## src/rtl/trace_pkg.sv

```systemverilog
// Shared types and constants for the flopr trace recorder.
//
// Contents:
//   trace_state_t - recorder FSM states (idle / capture / drain)
//   trace_rec_t   - one captured record {rst, d, q, stamp}, sized from the
//                   default TRACE_WIDTH / TRACE_STAMP_W
//   REC_*         - bit offsets of each field inside a packed record, so a
//                   consumer can unpack rd_data without the struct
package trace_pkg;

    localparam int unsigned TRACE_WIDTH   = 32;
    localparam int unsigned TRACE_STAMP_W = 8;
    localparam int unsigned TRACE_REC_W   = 1 + 2 * TRACE_WIDTH + TRACE_STAMP_W;

    // Field offsets, LSB first: stamp, q, d, rst.
    localparam int unsigned REC_STAMP_LSB = 0;
    localparam int unsigned REC_Q_LSB     = TRACE_STAMP_W;
    localparam int unsigned REC_D_LSB     = TRACE_STAMP_W + TRACE_WIDTH;
    localparam int unsigned REC_RST_BIT   = TRACE_STAMP_W + 2 * TRACE_WIDTH;

    typedef enum logic [1:0] {
        StIdle,
        StCapture,
        StDrain
    } trace_state_t;

    typedef struct packed {
        logic                     rst;
        logic [TRACE_WIDTH-1:0]   d;
        logic [TRACE_WIDTH-1:0]   q;
        logic [TRACE_STAMP_W-1:0] stamp;
    } trace_rec_t;

endpackage

```

## src/rtl/trace_ram.sv

```systemverilog
// Record buffer for the trace recorder: DEPTH x REC_W array with a
// synchronous write port and an asynchronous (combinational) read port.
// Contents are not reset.
//
// Ports:
//   clk   - write clock
//   we    - write enable
//   waddr - write address
//   wdata - record to store
//   raddr - read address
//   rdata - record at raddr, combinational
module trace_ram #(
    parameter int unsigned DEPTH = 16,
    parameter int unsigned REC_W = 73
) (
    input  logic                     clk,
    input  logic                     we,
    input  logic [$clog2(DEPTH)-1:0] waddr,
    input  logic [REC_W-1:0]         wdata,
    input  logic [$clog2(DEPTH)-1:0] raddr,
    output logic [REC_W-1:0]         rdata
);

    logic [REC_W-1:0] mem [DEPTH];

    always_ff @(posedge clk) begin
        if (we) begin
            mem[waddr] <= wdata;
        end
    end

    assign rdata = mem[raddr];

endmodule

```

## src/rtl/flopr_trace_recorder.sv

```systemverilog
// Cycle trace recorder for a watched data-path register. When armed it
// captures {smp_rst, smp_d, smp_q, stamp} every clock into a buffer, then
// streams the records out oldest first over a valid/ready port.
//
// Build option: define TRACE_WRAP_EN to make capture circular (runs until
// stop, keeps the newest DEPTH records, flags overflow). Without it capture
// ends when the buffer fills and overflow is tied to 0.
//
// Ports:
//   clk      - clock, rising edge
//   reset    - asynchronous active-low reset
//   arm      - start capture (sampled in idle only)
//   stop     - end capture early (sampled in capture only)
//   smp_rst  - watched register's reset
//   smp_d    - watched register's d
//   smp_q    - watched register's q
//   rd_valid - a record is presented
//   rd_ready - consumer accepts the record
//   rd_data  - record {smp_rst, smp_d, smp_q, stamp}, 0 while !rd_valid
//   count    - records stored and not yet read
//   busy     - recorder is not idle
//   overflow - records were overwritten (wrap build only)
module flopr_trace_recorder
    import trace_pkg::*;
#(
    parameter int unsigned WIDTH   = 32,
    parameter int unsigned DEPTH   = 16,
    parameter int unsigned STAMP_W = 8,
    parameter int unsigned REC_W   = 1 + 2 * WIDTH + STAMP_W
) (
    input  logic                   clk,
    input  logic                   reset,
    input  logic                   arm,
    input  logic                   stop,
    input  logic                   smp_rst,
    input  logic [WIDTH-1:0]       smp_d,
    input  logic [WIDTH-1:0]       smp_q,
    output logic                   rd_valid,
    input  logic                   rd_ready,
    output logic [REC_W-1:0]       rd_data,
    output logic [$clog2(DEPTH):0] count,
    output logic                   busy,
    output logic                   overflow
);

    localparam int unsigned PTR_W = $clog2(DEPTH);
    localparam int unsigned CNT_W = PTR_W + 1;
    localparam logic [CNT_W-1:0] CNT_FULL = CNT_W'(DEPTH);

    trace_state_t       state_q, state_d;
    logic [PTR_W-1:0]   wr_ptr_q, wr_ptr_d;
    logic [PTR_W-1:0]   rd_ptr_q, rd_ptr_d;
    logic [CNT_W-1:0]   count_q, count_d;
    logic [STAMP_W-1:0] stamp_q, stamp_d;
`ifdef TRACE_WRAP_EN
    logic               overflow_q, overflow_d;
`endif

    logic               wr_en;
    logic [REC_W-1:0]   wr_rec;
    logic [REC_W-1:0]   rd_rec;
    logic               rec_avail;
    logic               rd_fire;

    assign wr_en     = (state_q == StCapture);
    assign wr_rec    = {smp_rst, smp_d, smp_q, stamp_q};
    assign rec_avail = (state_q == StDrain) && (count_q != '0);
    assign rd_fire   = rec_avail && rd_ready;

    trace_ram #(
        .DEPTH (DEPTH),
        .REC_W (REC_W)
    ) u_ram (
        .clk   (clk),
        .we    (wr_en),
        .waddr (wr_ptr_q),
        .wdata (wr_rec),
        .raddr (rd_ptr_q),
        .rdata (rd_rec)
    );

    // ------------------------------------------------------------------
    // FSM state register
    // ------------------------------------------------------------------
    always_ff @(posedge clk or negedge reset) begin
        if (!reset) begin
            state_q <= StIdle;
        end else begin
            state_q <= state_d;
        end
    end

    // ------------------------------------------------------------------
    // FSM next state
    // ------------------------------------------------------------------
    always_comb begin
        state_d = state_q;
        unique case (state_q)
            StIdle: begin
                if (arm) begin
                    state_d = StCapture;
                end
            end
            StCapture: begin
`ifdef TRACE_WRAP_EN
                if (stop) begin
                    state_d = StDrain;
                end
`else
                // This cycle's write fills the buffer.
                if (stop || (count_q == CNT_FULL - CNT_W'(1))) begin
                    state_d = StDrain;
                end
`endif
            end
            StDrain: begin
                // Empty on entry is unreachable without wrap, kept as an escape.
                if (count_q == '0) begin
                    state_d = StIdle;
                end else if (rd_ready && (count_q == CNT_W'(1))) begin
                    state_d = StIdle;
                end
            end
            default: state_d = StIdle;
        endcase
    end

    // ------------------------------------------------------------------
    // Pointers, count, stamp
    // ------------------------------------------------------------------
    always_ff @(posedge clk or negedge reset) begin
        if (!reset) begin
            wr_ptr_q   <= '0;
            rd_ptr_q   <= '0;
            count_q    <= '0;
            stamp_q    <= '0;
`ifdef TRACE_WRAP_EN
            overflow_q <= 1'b0;
`endif
        end else begin
            wr_ptr_q   <= wr_ptr_d;
            rd_ptr_q   <= rd_ptr_d;
            count_q    <= count_d;
            stamp_q    <= stamp_d;
`ifdef TRACE_WRAP_EN
            overflow_q <= overflow_d;
`endif
        end
    end

    always_comb begin
        wr_ptr_d   = wr_ptr_q;
        rd_ptr_d   = rd_ptr_q;
        count_d    = count_q;
        stamp_d    = stamp_q;
`ifdef TRACE_WRAP_EN
        overflow_d = overflow_q;
`endif
        unique case (state_q)
            StIdle: begin
                if (arm) begin
                    wr_ptr_d   = '0;
                    rd_ptr_d   = '0;
                    count_d    = '0;
                    stamp_d    = '0;
`ifdef TRACE_WRAP_EN
                    overflow_d = 1'b0;
`endif
                end
            end
            StCapture: begin
                wr_ptr_d = wr_ptr_q + PTR_W'(1);
                stamp_d  = stamp_q + STAMP_W'(1);
                if (count_q != CNT_FULL) begin
                    count_d = count_q + CNT_W'(1);
                end
`ifdef TRACE_WRAP_EN
                else begin
                    // Full: this write lands on the oldest record, drop it.
                    rd_ptr_d   = rd_ptr_q + PTR_W'(1);
                    overflow_d = 1'b1;
                end
`endif
            end
            StDrain: begin
                if (rd_fire) begin
                    rd_ptr_d = rd_ptr_q + PTR_W'(1);
                    count_d  = count_q - CNT_W'(1);
                end
            end
            default: ;
        endcase
    end

    // ------------------------------------------------------------------
    // Outputs
    // ------------------------------------------------------------------
    always_comb begin
        rd_valid = rec_avail;
        rd_data  = rec_avail ? rd_rec : '0;
        busy     = (state_q != StIdle);
        count    = count_q;
    end

`ifdef TRACE_WRAP_EN
    assign overflow = overflow_q;
`else
    assign overflow = 1'b0;
`endif

endmodule

```

## config.mk

```make
export PLATFORM = asap7
export DESIGN_NAME = flopr_trace_recorder
export DESIGN_NICKNAME = d
export VERILOG_FILES = /design/src/rtl/trace_pkg.sv /design/src/rtl/trace_ram.sv /design/src/rtl/flopr_trace_recorder.sv
export SDC_FILE = /design/constraint.sdc
export NUM_CORES = 1
export LEC_CHECK = 0
export BUFFER_PORTS_ARGS = -buffer_cell BUFx2_ASAP7_75t_R
export CORE_MARGIN = 1
export CORE_UTILIZATION = 60
export CORNER = TC
export CTS_BUF_LIST = BUFx2_ASAP7_75t_R
export DETAILED_ROUTE_END_ITERATION = 8
export MAX_ROUTING_LAYER = M5
export PLACE_DENSITY_LB_ADDON = 0.12
export SLEW_MARGIN = 20
export SYNTH_ARGS = -nofsm -noshare
export SYNTH_HDL_FRONTEND = slang
export SYNTH_HIERARCHICAL = 1
export SYNTH_MINIMUM_KEEP_SIZE = 0
export SYNTH_SLANG_ARGS = --single-unit
```

## constraint.sdc

```tcl
# times in ps, capacitances in fF
create_clock -name clk -period 922 [get_ports clk]
set_clock_uncertainty 15 [all_clocks]
set_input_delay 46.1 -clock clk [delete_from_list [all_inputs] [get_ports clk]]
set_output_delay 46.1 -clock clk [all_outputs]
set_load 2 [all_outputs]
```

==> metrics.md, run 1 <==
| Metric | Value |
|---|---|
| Max-slew headroom | -7.287% |
| All-Layer GR Usage | 17.57% |
| Buf+Inv Stages, Crit Path | 6 |
| Max Clk Rate | 1.241 GHz |
| Xor and xnor fraction of the mapped netlist area | less than 1% |
| Hold slack final | 28.25 ps |
| Failing checks | slew limit |
| Final Hold Viols | 0 |
| Top area cells in the synthesized netlist | DFFHQNx1 43%, AO21x1 11%, NOR2x1 11% |
| Post-Route Setup TNS | 0 ps |
| Reg2reg path depth | 8 |
| Post-Place Cell Area | 781.9 um^2 |
| Synth Instances | ~6,300 |
| Post-Syn Area per Cell | 0.1269 um^2 |
| Net Sw Frac | 31.67% |
| Die Width | 38.53 um |
| Internal power | between 0.003 and 0.004 W |
| First-pass GRT wire length | 26.04 mm |
| PwrDens | 5846 nW/um^2 |
| Main synth FF type | DFFHQNx1 |
| Async SR Flop Fraction | 1.931% |
| M3 routed WL | 7.858 mm |
| Later-pin clock latency in the skew report | 154 ps |
| Multi-input gate area | approximately 380 um^2 |
| CTS tree | built |
| IO Pins | 151 |
| Setup ws final | 115.9 ps |
| Post-synth cell types | 41 |
| P_sw | 0.001582 W |
| Yosys warnings | 33 |
| Clock sink count | 1,191 |
| Maximum vdd ir drop | 2.382 mV |
| Ant. Diodes | 0 |
| PortBufs | 149 |
| DR WL M4 | 1.815 mm |
| Power Total | 0.004996 W |
| Synth area leader | DFFHQNx1 |
| Hold WC Path Type | input pin to asynchronous set/reset pin |
| Slew @ Worst Pin | approximately 340 ps |
| RR Startpoint | state_q[1] |
| WS Path Type | register to output pin |
| Static Leak | 842.8 nW |
| Final setup viols | 0 |
| Status | complete, but fails checks |
| Post-Route WL | 16.91 mm |
| H-tree Lvls | 4 |
| Via count | 55,066 |
| Setup slack, reg-to-reg | 337 ps |
| Clock power frac | 17.4% |
| #FFs+latches synth | 1,191 |
| Routed wire per std cell | around 2.3 um |
| Required time worst endpoint | roughly 860 ps |
| Starting Density | 60.18% |
| Seq pwr share | a little under half |
| Critical-path top delay cell | DFFASRHQNx1 |
| Die ar. | 1485 um^2 |
| Max_cap viols | 0 |
| CP top delay family | buffers and inverters |
| Post-synth top area share | 42.54% |
| Worst Setup End Kind | output pin |
| Num rows | ~140 |
| Crit path DAT | 745 ps |
| Vias in the first global route | 50,094 |
| Wire length on M2 | around 7 mm |
| GR Overflow Total | 0 |
| Adder-Cell Fraction of Synth Area | 0% |
| Vias/cell | between 7 and 8 |
| Cell Area, Synth | 800.7 um^2 |
| Fraction of layout cells with a size suffix above 1 | 32.10% |
| Clk slew on worst S/H paths | between 20 and 30 ps |
| Simple-gate portion of the synthesized area | 22.15% |
| Total CTS buffers | around 200 |
| FF+latch area | approximately 350 um^2 |
| Iter 0 DRT Violations | 1,835 |
| Crit-path cells | INVx4 > INVx4 > BUFx16f > BUFx16f > BUFx3 > OA211x2 > OA33x2 > AND2x2 > AND2x2 > BUFx2 |
| Critical Path Start Type | register |
| Clk buf depth | 3 |
| Comb power frac | 35.8% |
| Maximum number of pins on one net before global-route repair | 184 |
| Layout area overhead | 6.730% |
| Final Net Count | 6,872 |
| R2r endpoint | u_ram/mem[3][10] |
| Final slew viol count | 101 |
| Core box area | 1331 um^2 |
| Design Area, Final | 854.6 um^2 |
| Final min period | a little over 800 ps |
| Post-synthesis compound-gate area fraction | 24.78% |
| Routability cong. | 0.5900 |
| CP Max Fanout | 76 |
| Fillers | 7,286 |
| Critical Path Max Stage Delay | 84 ps |
| Post-place setup slack | 292.5 ps |
| Main combinational cell family by area after synthesis | compound AO/OA/AOI/OAI gates |
| 1st-pass router iterations | 5 |
| DRT antenna net count | 0 |
| Die height | 38.53 um |
| Postcts setup bufs | 0 |
| Sequential fraction of the synthesis area | between 40% and 50% |
| Final Cycle Share | between 80 and 90% |
| DRC | 0 |
| Unrepaired setup endpoints after global routing | false |
| DP HPWL | 8.075 mm |
| Clock root buffer | BUFx2 |
[cell usage in the layout (no fill, tap or decap), drive strengths merged]
master / n
AND4: 4
NAND2: 742
OAI21: 3
TIELO: 1
TIEHI: 23
INV: 642
AO221: 3
NOR3: 1
AND5: 10
XNOR2: 2
BUF: 1141
AO32: 4
AOI21: 5
NOR2: 1034
AND2: 154
AND3: 13
OR5: 2
OA33: 146
DFFASRHQN: 23
OAI22: 1
OA21: 150
DFFHQN: 1168
AO22: 2
AO21: 1043
OR2: 6
OR3: 6
OR4: 8
OA211: 586
[tightest hold or removal path: stages]
cell	delay [ps]
BUFx2	13
BUFx2	16
BUFx2	16
BUFx2	16
BUFx2	16
BUFx2	16
BUFx2	15
BUFx2	15
BUFx2	16
BUFx2	51
[power by group through the flow]
stage | clock network (W) | registers, W | logic (W)
2_1_floorplan | 0 | 0.00238 | 0.00159
3_3_place_gp | 0 | 0.00241 | 0.00168
3_5_place_dp | 0 | 0.00241 | 0.00169
4_1_cts | 0.000873 | 0.00234 | 0.00176
5_1_grt | 0.000930 | 0.00236 | 0.00186
6_report | 0.000867 | 0.00234 | 0.00179
[synth_stat cells (3+ instances only)]
cell type,instances
AND2x2,101
AND3x1,13
OR3x1,5
AND2x4,53
BUFx12f,7
OAI21x1,3
OA21x2,150
INVx2,3
OR2x2,6
AO21x1,1043
BUFx3,219
DFFASRHQNx1,23
AOI21x1,5
NAND2x1,740
OA211x2,586
BUFx2,316
DFFHQNx1,1168
AND4x1,4
INVx1,614
AND5x1,9
BUFx4f,23
BUFx6f,7
OR4x1,8
OA33x2,146
NOR2x1,1034
AO32x1,4
[worst max-delay path by stage]
stage | from | endpoint | depth (start not counted)
after CTS | rd_ptr_q[0] | rd_data[72] | 8
final | rd_ptr_q[0] | rd_data[72] | 10
after detailed placement | rd_ptr_q[0] | rd_data[72] | 8
after global routing | rd_ptr_q[0] | rd_data[72] | 10
after global placement | rd_ptr_q[0] | rd_data[72] | 8
after floorplan | rd_ptr_q[0] | rd_data[10] | 8
[through the flow]
stage / util, % / std cells
floorplan: - / 6332
global placement: 58.76 / 6301
detailed placement: 58.76 / 6301
CTS: 63.81 / 7227
global route: 64.23 / 7261
finish: 64.23 / 7261
[flip-flops by register name (all words and copies together), names as in the netlist]
signal	cells
u_ram/mem	1168
stamp_q	8
count	5
rd_ptr_q	4
wr_ptr_q	4
state_q	2
[routing by layer]
| metal | global-route usage, % | vias up | share of wire [%] |
|---|---|---|---|
| M7 | - | - | 0 |
| M6 | - | 0 | 0 |
| M1 | - | 21878 | - |
| M5 | 2.237 | 0 | 1.8 |
| M3 | 26.73 | 2858 | 46 |
| M2 | 34.01 | 29975 | 41 |
| M4 | 2.982 | 355 | 11 |
[cell families after synthesis]
family,count (synthesis)
other cells,2
simple gates,1980
buf+inv,1192
xor+xnor,2
compound gates,1943
flops,1191
[layout make-up]
class / count / share of cell area (%)
sequential: 1191 / 40.87
timing repair buffer: 838 / 7.896
inverter: 619 / 3.201
clock buffer: 303 / 2.585
tie: 24 / 0.1228
multi-input combinational: 3925 / 44.01
clock inverter: 23 / 0.1570
tap: 338 / 1.153
[repair_timing]
action                                   CTS  global route
endpoints found under the setup margin     0             0
gates resized for setup                    0             0
endpoints found under the hold margin   1086            23
hold buffers                             600            23
No activity file was read; power rests on OpenSTA's default activity.
==> inputs of run 2 (changes only) <==
- CORE_ASPECT_RATIO: default -> 1.75
- CTS_CLUSTER_SIZE: default -> 10
==> run 2 against run 1 <==
- the flow now finishes without violations
- cell count increased by 1.5%
- via count is 0.90% lower
- register-to-register slack lost 43 ps
- highest routed layer unchanged
- largest cell class unchanged
==> metrics.md, run 2 (synthesis gave the netlist of run 1 again) <==
| Metric | Value |
|---|---|
| Post-Route Setup TNS | 0 ps |
| Placed cells | 6,425 |
| CP top delay family | buffers and inverters |
| Critical Path Start Type | register |
| Max-slew headroom | between 2 and 2.5% |
| Num rows | 178 |
| Fraction of layout cells with a size suffix above 1 | 32.11% |
| Clk buf depth | 3 |
| Number of flip-flops in the largest register | ~1,200 |
| Final slew viol count | 0 |
| Critical Path Max Stage Delay | 90 ps |
| Critical-path top delay cell | INVx4 |
| Die ar. | 1490 um^2 |
| Vias in the first global route | about 50,000 |
| Status | finished, final reports clean |
| Most common cell after layout, fill and taps aside | DFFHQNx1 |
| Post-place setup slack | roughly 300 ps |
| Later-pin clock latency in the skew report | 153 ps |
| Slew @ Worst Pin | 313.6 ps |
| Postcts setup bufs | 0 |
| PortBufs | 149 |
| Setup ws final | 115.8 ps |
| Most frequent cells in the layout | 1,168 x DFFHQNx1, 1,062 x BUFx2, 1,043 x AO21x1, 1,034 x NOR2x1, 740 x NAND2x1 |
| Setup slack, reg-to-reg | 294 ps |
| Final Net Count | 6,864 |
| DRC | 0 |
| Max_cap viols | 0 |
| Final Hold Viols | 0 |
| Final min period | ~810 ps |
| Post-Route WL | 17.14 mm |
| Final setup viols | 0 |
| IO Pins | about 150 |
| PwrDens | approximately 5800 nW/um^2 |
| Worst Setup End Kind | output pin |
| Hold WC Path Type | input pin to register |
| 1st-pass router iterations | 4 |
| Required time worst endpoint | between 800 and 900 ps |
| Buf+Inv Stages, Crit Path | 4 |
| Final Cycle Share | 87.44% |
| DP HPWL | 9.087 mm |
| Clock root buffer | BUFx2 |
| Die Width | 29.61 um |
| Routed wire per std cell | roughly 2.3 um |
| GR Overflow Total | 0 |
| Die height | just over 50 um |
| Maximum vdd ir drop | roughly 2 mV |
| Core box area | approximately 1300 um^2 |
| Ant. Diodes | 0 |
| Starting Density | between 60% and 70% |
| Crit path DAT | 745 ps |
| Max Clk Rate | 1.240 GHz |
| CP Max Fanout | 134 |
| Static Leak | 839.8 nW |
| Total CTS buffers | 189 |
| Clock sink count | 1,191 |
| Final Non-Filler Cells | 7,370 |
| Unrepaired setup endpoints after global routing | false |
| Maximum number of pins on one net before global-route repair | between 100 and 150 |
| Layout area overhead | 6.989% |
| Largest reg by FF count | u_ram/mem |
| H-tree Lvls | 4 |
| Vias/cell | 7.405 |
| DRT antenna net count | 0 |
| First-pass GRT wire length | roughly 26 mm |
| Routability cong. | between 0.6 and 0.7 |
| Via count | 54,573 |
| Crit-path cells | INVx4 > INVx4 > BUFx10 > OA211x2 > OA33x2 > AND2x4 > AND2x2 > BUFx2 |
| All-Layer GR Usage | 17.68% |
| WS Path Type | register to output pin |
| Iter 0 DRT Violations | ~1,500 |
| Clk slew on worst S/H paths | 28 ps |
| Top cell by count, worst path | INVx4 |
| CTS tree | built |
[run 2: cell count changes in the layout (fill, tap and decap cells not counted), sizes merged]
cell  previous run  this run
BUF           1141      1137
INV            642       647
[run 2: power by group]
part	switching [W]	total (W)	leakage, nW	internal [W]
combinational	0.000812	0.00179	556	0.000980
clock	0.000541	0.000862	21.8	0.000321
sequential	0.000245	0.00234	262	0.00210
total	0.00160	0.00500	840	0.00340
[run 2: final timing paths]
kind	endpoint	depth (start not counted)	start
min	u_ram/mem[10][18]	9	smp_q[10]
max	rd_data[41]	8	rd_ptr_q[0]
max in group asynchronous	rd_ptr_q[3]	10	reset
min reg2reg	u_ram/mem[14][14]	2	u_ram/mem[14][14]
min in group asynchronous	count[2]	10	reset
max reg2reg	u_ram/mem[9][40]	8	state_q[1]
[run 2: repair_timing]
action	in CTS	in global routing
endpoints found under the hold margin	1086	45
hold buffers	591	29
resized for setup	0	0
[run 2: tightest hold or removal path, cell delays in order]
cell and delay, ps:
BUFx2 15, BUFx2 17, BUFx2 17, BUFx2 17
BUFx2 18, BUFx2 18, BUFx2 18, BUFx2 20
AO21x1 21
[run 2: through the flow]
step	util, %	power (W)	area (um^2)	hold slack [ps]
after floorplan	-	0.003971	801.7	9.937
after global placement	59.43	0.004099	786.7	50.84
after detailed placement	59.47	0.004111	787.1	51.69
after CTS	64.47	0.004978	853.4	0.3716
after global routing	64.72	0.005149	856.6	1.576
final	64.72	0.004995	856.6	29.18
[run 2: area by class of cell]
| cell class | count | area (um^2) |
|---|---|---|
| clock inverters | 28 | 1.823 |
| inverters | 619 | 27.35 |
| clock buffers | 293 | 21.36 |
| tie cells | 24 | 1.050 |
| fillers | 7044 | 466.9 |
| multi-input cells | 3925 | 376.1 |
| flip-flops and latches | 1191 | 349.3 |
| well taps | 446 | 13.01 |
| repair buffers | 844 | 66.65 |
[run 2: layer usage]
layer | global-route usage [%] | routed length [um] | up-vias
M5 | 2.668 | 389 | 0
M4 | 2.460 | 1322 | 376
M2 | 29.02 | 6159 | 29733
M3 | 31.14 | 9268 | 2593
M7 | - | 0 | -
M1 | - | - | 21871
M6 | - | 0 | 0
==> inputs of run 3 (changes only) <==
- BUFFER_PORTS_ARGS: -buffer_cell BUFx2_ASAP7_75t_R -> default
- DONT_BUFFER_PORTS: default -> 1
==> run 3 against run 2 <==
- fmax is 6.3% lower
- first-iteration DRC count is 8.6% lower
- die area stayed put
- register-to-register slack better by 23 ps
- core utilization increased by 0.11 points
- total power rose by 0.28%
- via count is 0.27% higher
- clock power about the same
- sequential share of layout area decreased by 0.067 points
- final area rose by 0.17%
- clock-buffer cell count shrank 10
- routed wire length fell by 0.49%
- largest cell class unchanged
- largest power group unchanged
- highest routed layer unchanged
==> metrics.md, run 3 (synthesis gave the netlist of run 1 again) <==
| Metric | Value |
|---|---|
| Comb power frac | 36.1% |
| Fraction of layout cells with a size suffix above 1 | approximately 32% |
| All-Layer GR Usage | 17.62% |
| Routed wire per std cell | 2.317 um |
| Crit path DAT | about 800 ps |
| Clk buf depth | 3 |
| Iter 0 DRT Violations | roughly 1,300 |
| CP Max Fanout | 92 |
| Layout area overhead | 7.165% |
| First-pass GRT wire length | roughly 26 mm |
| P_sw | 0.001610 W |
| Maximum vdd ir drop | 2.648 mV |
| Routability cong. | 0.5858 |
| Most frequent cells in the layout | 1,168 x DFFHQNx1, 1,043 x AO21x1, 1,034 x NOR2x1, 1,031 x BUFx2, 740 x NAND2x1 |
| Worst Setup End Kind | output pin |
| Unrepaired setup endpoints after global routing | false |
| Status | finished, final reports clean |
| Slew @ Worst Pin | 280.0 ps |
| CP top delay family | buffers and inverters |
| Number of flip-flops in the largest register | 1,168 |
| Crit-path cells | INVx4 > INVx5 > BUFx6f > BUFx24 > BUFx24 > OA211x2 > OA33x2 > AND2x2 > AND2x2 |
| Final min period | 860.1 ps |
| Die Width | 29.61 um |
| Maximum number of pins on one net before global-route repair | 150 |
| Power Total | 0.005009 W |
| Post-Route Setup TNS | 0 ps |
| Vias in the first global route | about 51,000 |
| FF+latch area | 349.3 um^2 |
| Critical Path Start Type | register |
| Die ar. | 1490 um^2 |
| DRC | 0 |
| Required time worst endpoint | 861 ps |
| Final slew viol count | 0 |
| Critical Path Max Stage Delay | about 97 ps |
| Critical Path Start | rd_ptr_q[0] |
| Postcts setup bufs | 0 |
| CTS tree | built |
| Final Net Count | 6,854 |
| Max Clk Rate | 1.163 GHz |
| Ant. Diodes | 0 |
| Vias/cell | 7.433 |
| Die height | 50.33 um |
| Seq pwr share | 46.7% |
| Static Leak | 845.0 nW |
| GR Overflow Total | 0 |
| Clock sink count | 1,191 |
| 1st-pass router iterations | 6 |
| Final Cycle Share | 93.29% |
| Post-Route WL | 17.06 mm |
| Clock root buffer | BUFx2 |
| Buf+Inv Stages, Crit Path | 5 |
| Fillers | 7,098 |
| Total CTS buffers | around 190 |
| PwrDens | 5837 nW/um^2 |
| Max-slew headroom | 12.49% |
| IO Pins | 151 |
| Net Sw Frac | roughly a third |
| Critical-path top delay cell | INVx5 |
| Clock power frac | 17.2% |
| Final setup viols | 0 |
| Multi-input gate area | approximately 380 um^2 |
| Max_cap viols | 0 |
| WS Path Type | register to output pin |
| Clk slew on worst S/H paths | 30 ps |
| Min-delay src | smp_q[18] |
| Final Hold Viols | 0 |
| Starting Density | 60.49% |
| DP HPWL | slightly above 9 mm |
| Via count | 54,721 |
| Largest reg by FF count | u_ram/mem |
| Later-pin clock latency in the skew report | 150 ps |
| Core box area | ~1300 um^2 |
| Internal power | 0.003398 W |
| Hold slack final | about 26 ps |
| Num rows | 178 |
| DRT antenna net count | 0 |
| RR Startpoint | state_q[1] |
| Hold WC Path Type | input pin to register |
| Most common cell after layout, fill and taps aside | DFFHQNx1 |
| PortBufs | 0 |
| H-tree Lvls | 4 |
[run 3: power by group through the flow]
stage / registers [W] / logic (W) / clock network, W
finish: 0.00234 / 0.00181 / 0.000859
detailed placement: 0.00241 / 0.00167 / 0
global placement: 0.00241 / 0.00165 / 0
global route: 0.00236 / 0.00189 / 0.000918
CTS: 0.00234 / 0.00179 / 0.000865
floorplan: 0.00238 / 0.00159 / 0
[run 3: worst paths after layout]
kind,end,slack (ps),cells past startpoint
worst min-delay path,u_ram/mem[9][26],26,9
worst min register to register,u_ram/mem[2][69],52,2
max in group asynchronous,count[1],817,10
min in group asynchronous,stamp_q[3],35,10
worst max register to register,u_ram/mem[3][18],317,8
worst max-delay path,rd_data[16],62,9
[run 3: metrics by stage]
| stage | setup slack, ps | utilization (%) | instance area [um^2] | cells |
|---|---|---|---|---|
| 2_1_floorplan | 555.9 | - | 801.7 | 6332 |
| 3_3_place_gp | 234.2 | 58.63 | 776.0 | 6281 |
| 3_5_place_dp | 260.0 | 58.69 | 776.9 | 6283 |
| 4_1_cts | 92.67 | 64.29 | 851.0 | 7305 |
| 5_1_grt | 6.341 | 64.83 | 858.1 | 7362 |
| 6_report | 61.87 | 64.83 | 858.1 | 7362 |
[run 3: cell type report]
class | count | area share [%]
Multi-Input combinational cell | 3925 | 43.83
Sequential cell | 1191 | 40.71
Timing Repair Buffer | 834 | 7.932
Inverter | 619 | 3.189
Clock buffer | 283 | 2.404
Tap cell | 446 | 1.516
Clock inverter | 40 | 0.2957
Tie cell | 24 | 0.1223
[run 3: repair_timing]
action,in CTS,in global routing
resized for setup,0,1
setup endpoints to repair,0,9
hold buffers,699,49
hold endpoints to repair,1086,114
[run 3: tightest hold or removal path: stages]
cell    delay [ps]
BUFx2           15
BUFx2           17
BUFx2           18
BUFx2           18
BUFx2           18
BUFx2           18
BUFx2           21
AO21x1          21
BUFx2           18
[run 3: per-layer routing]
| layer | wire [um] | vias to the layer above | GRT usage, % | share of wire [%] |
|---|---|---|---|---|
| M6 | 0 | 0 | - | 0 |
| M3 | 9155 | 2551 | 31.10 | 54 |
| M5 | 358 | 0 | 2.399 | 2.1 |
| M2 | 6196 | 29970 | 29.15 | 36 |
| M4 | 1344 | 347 | 2.379 | 7.9 |
| M1 | - | 21853 | - | - |
| M7 | 0 | - | - | 0 |
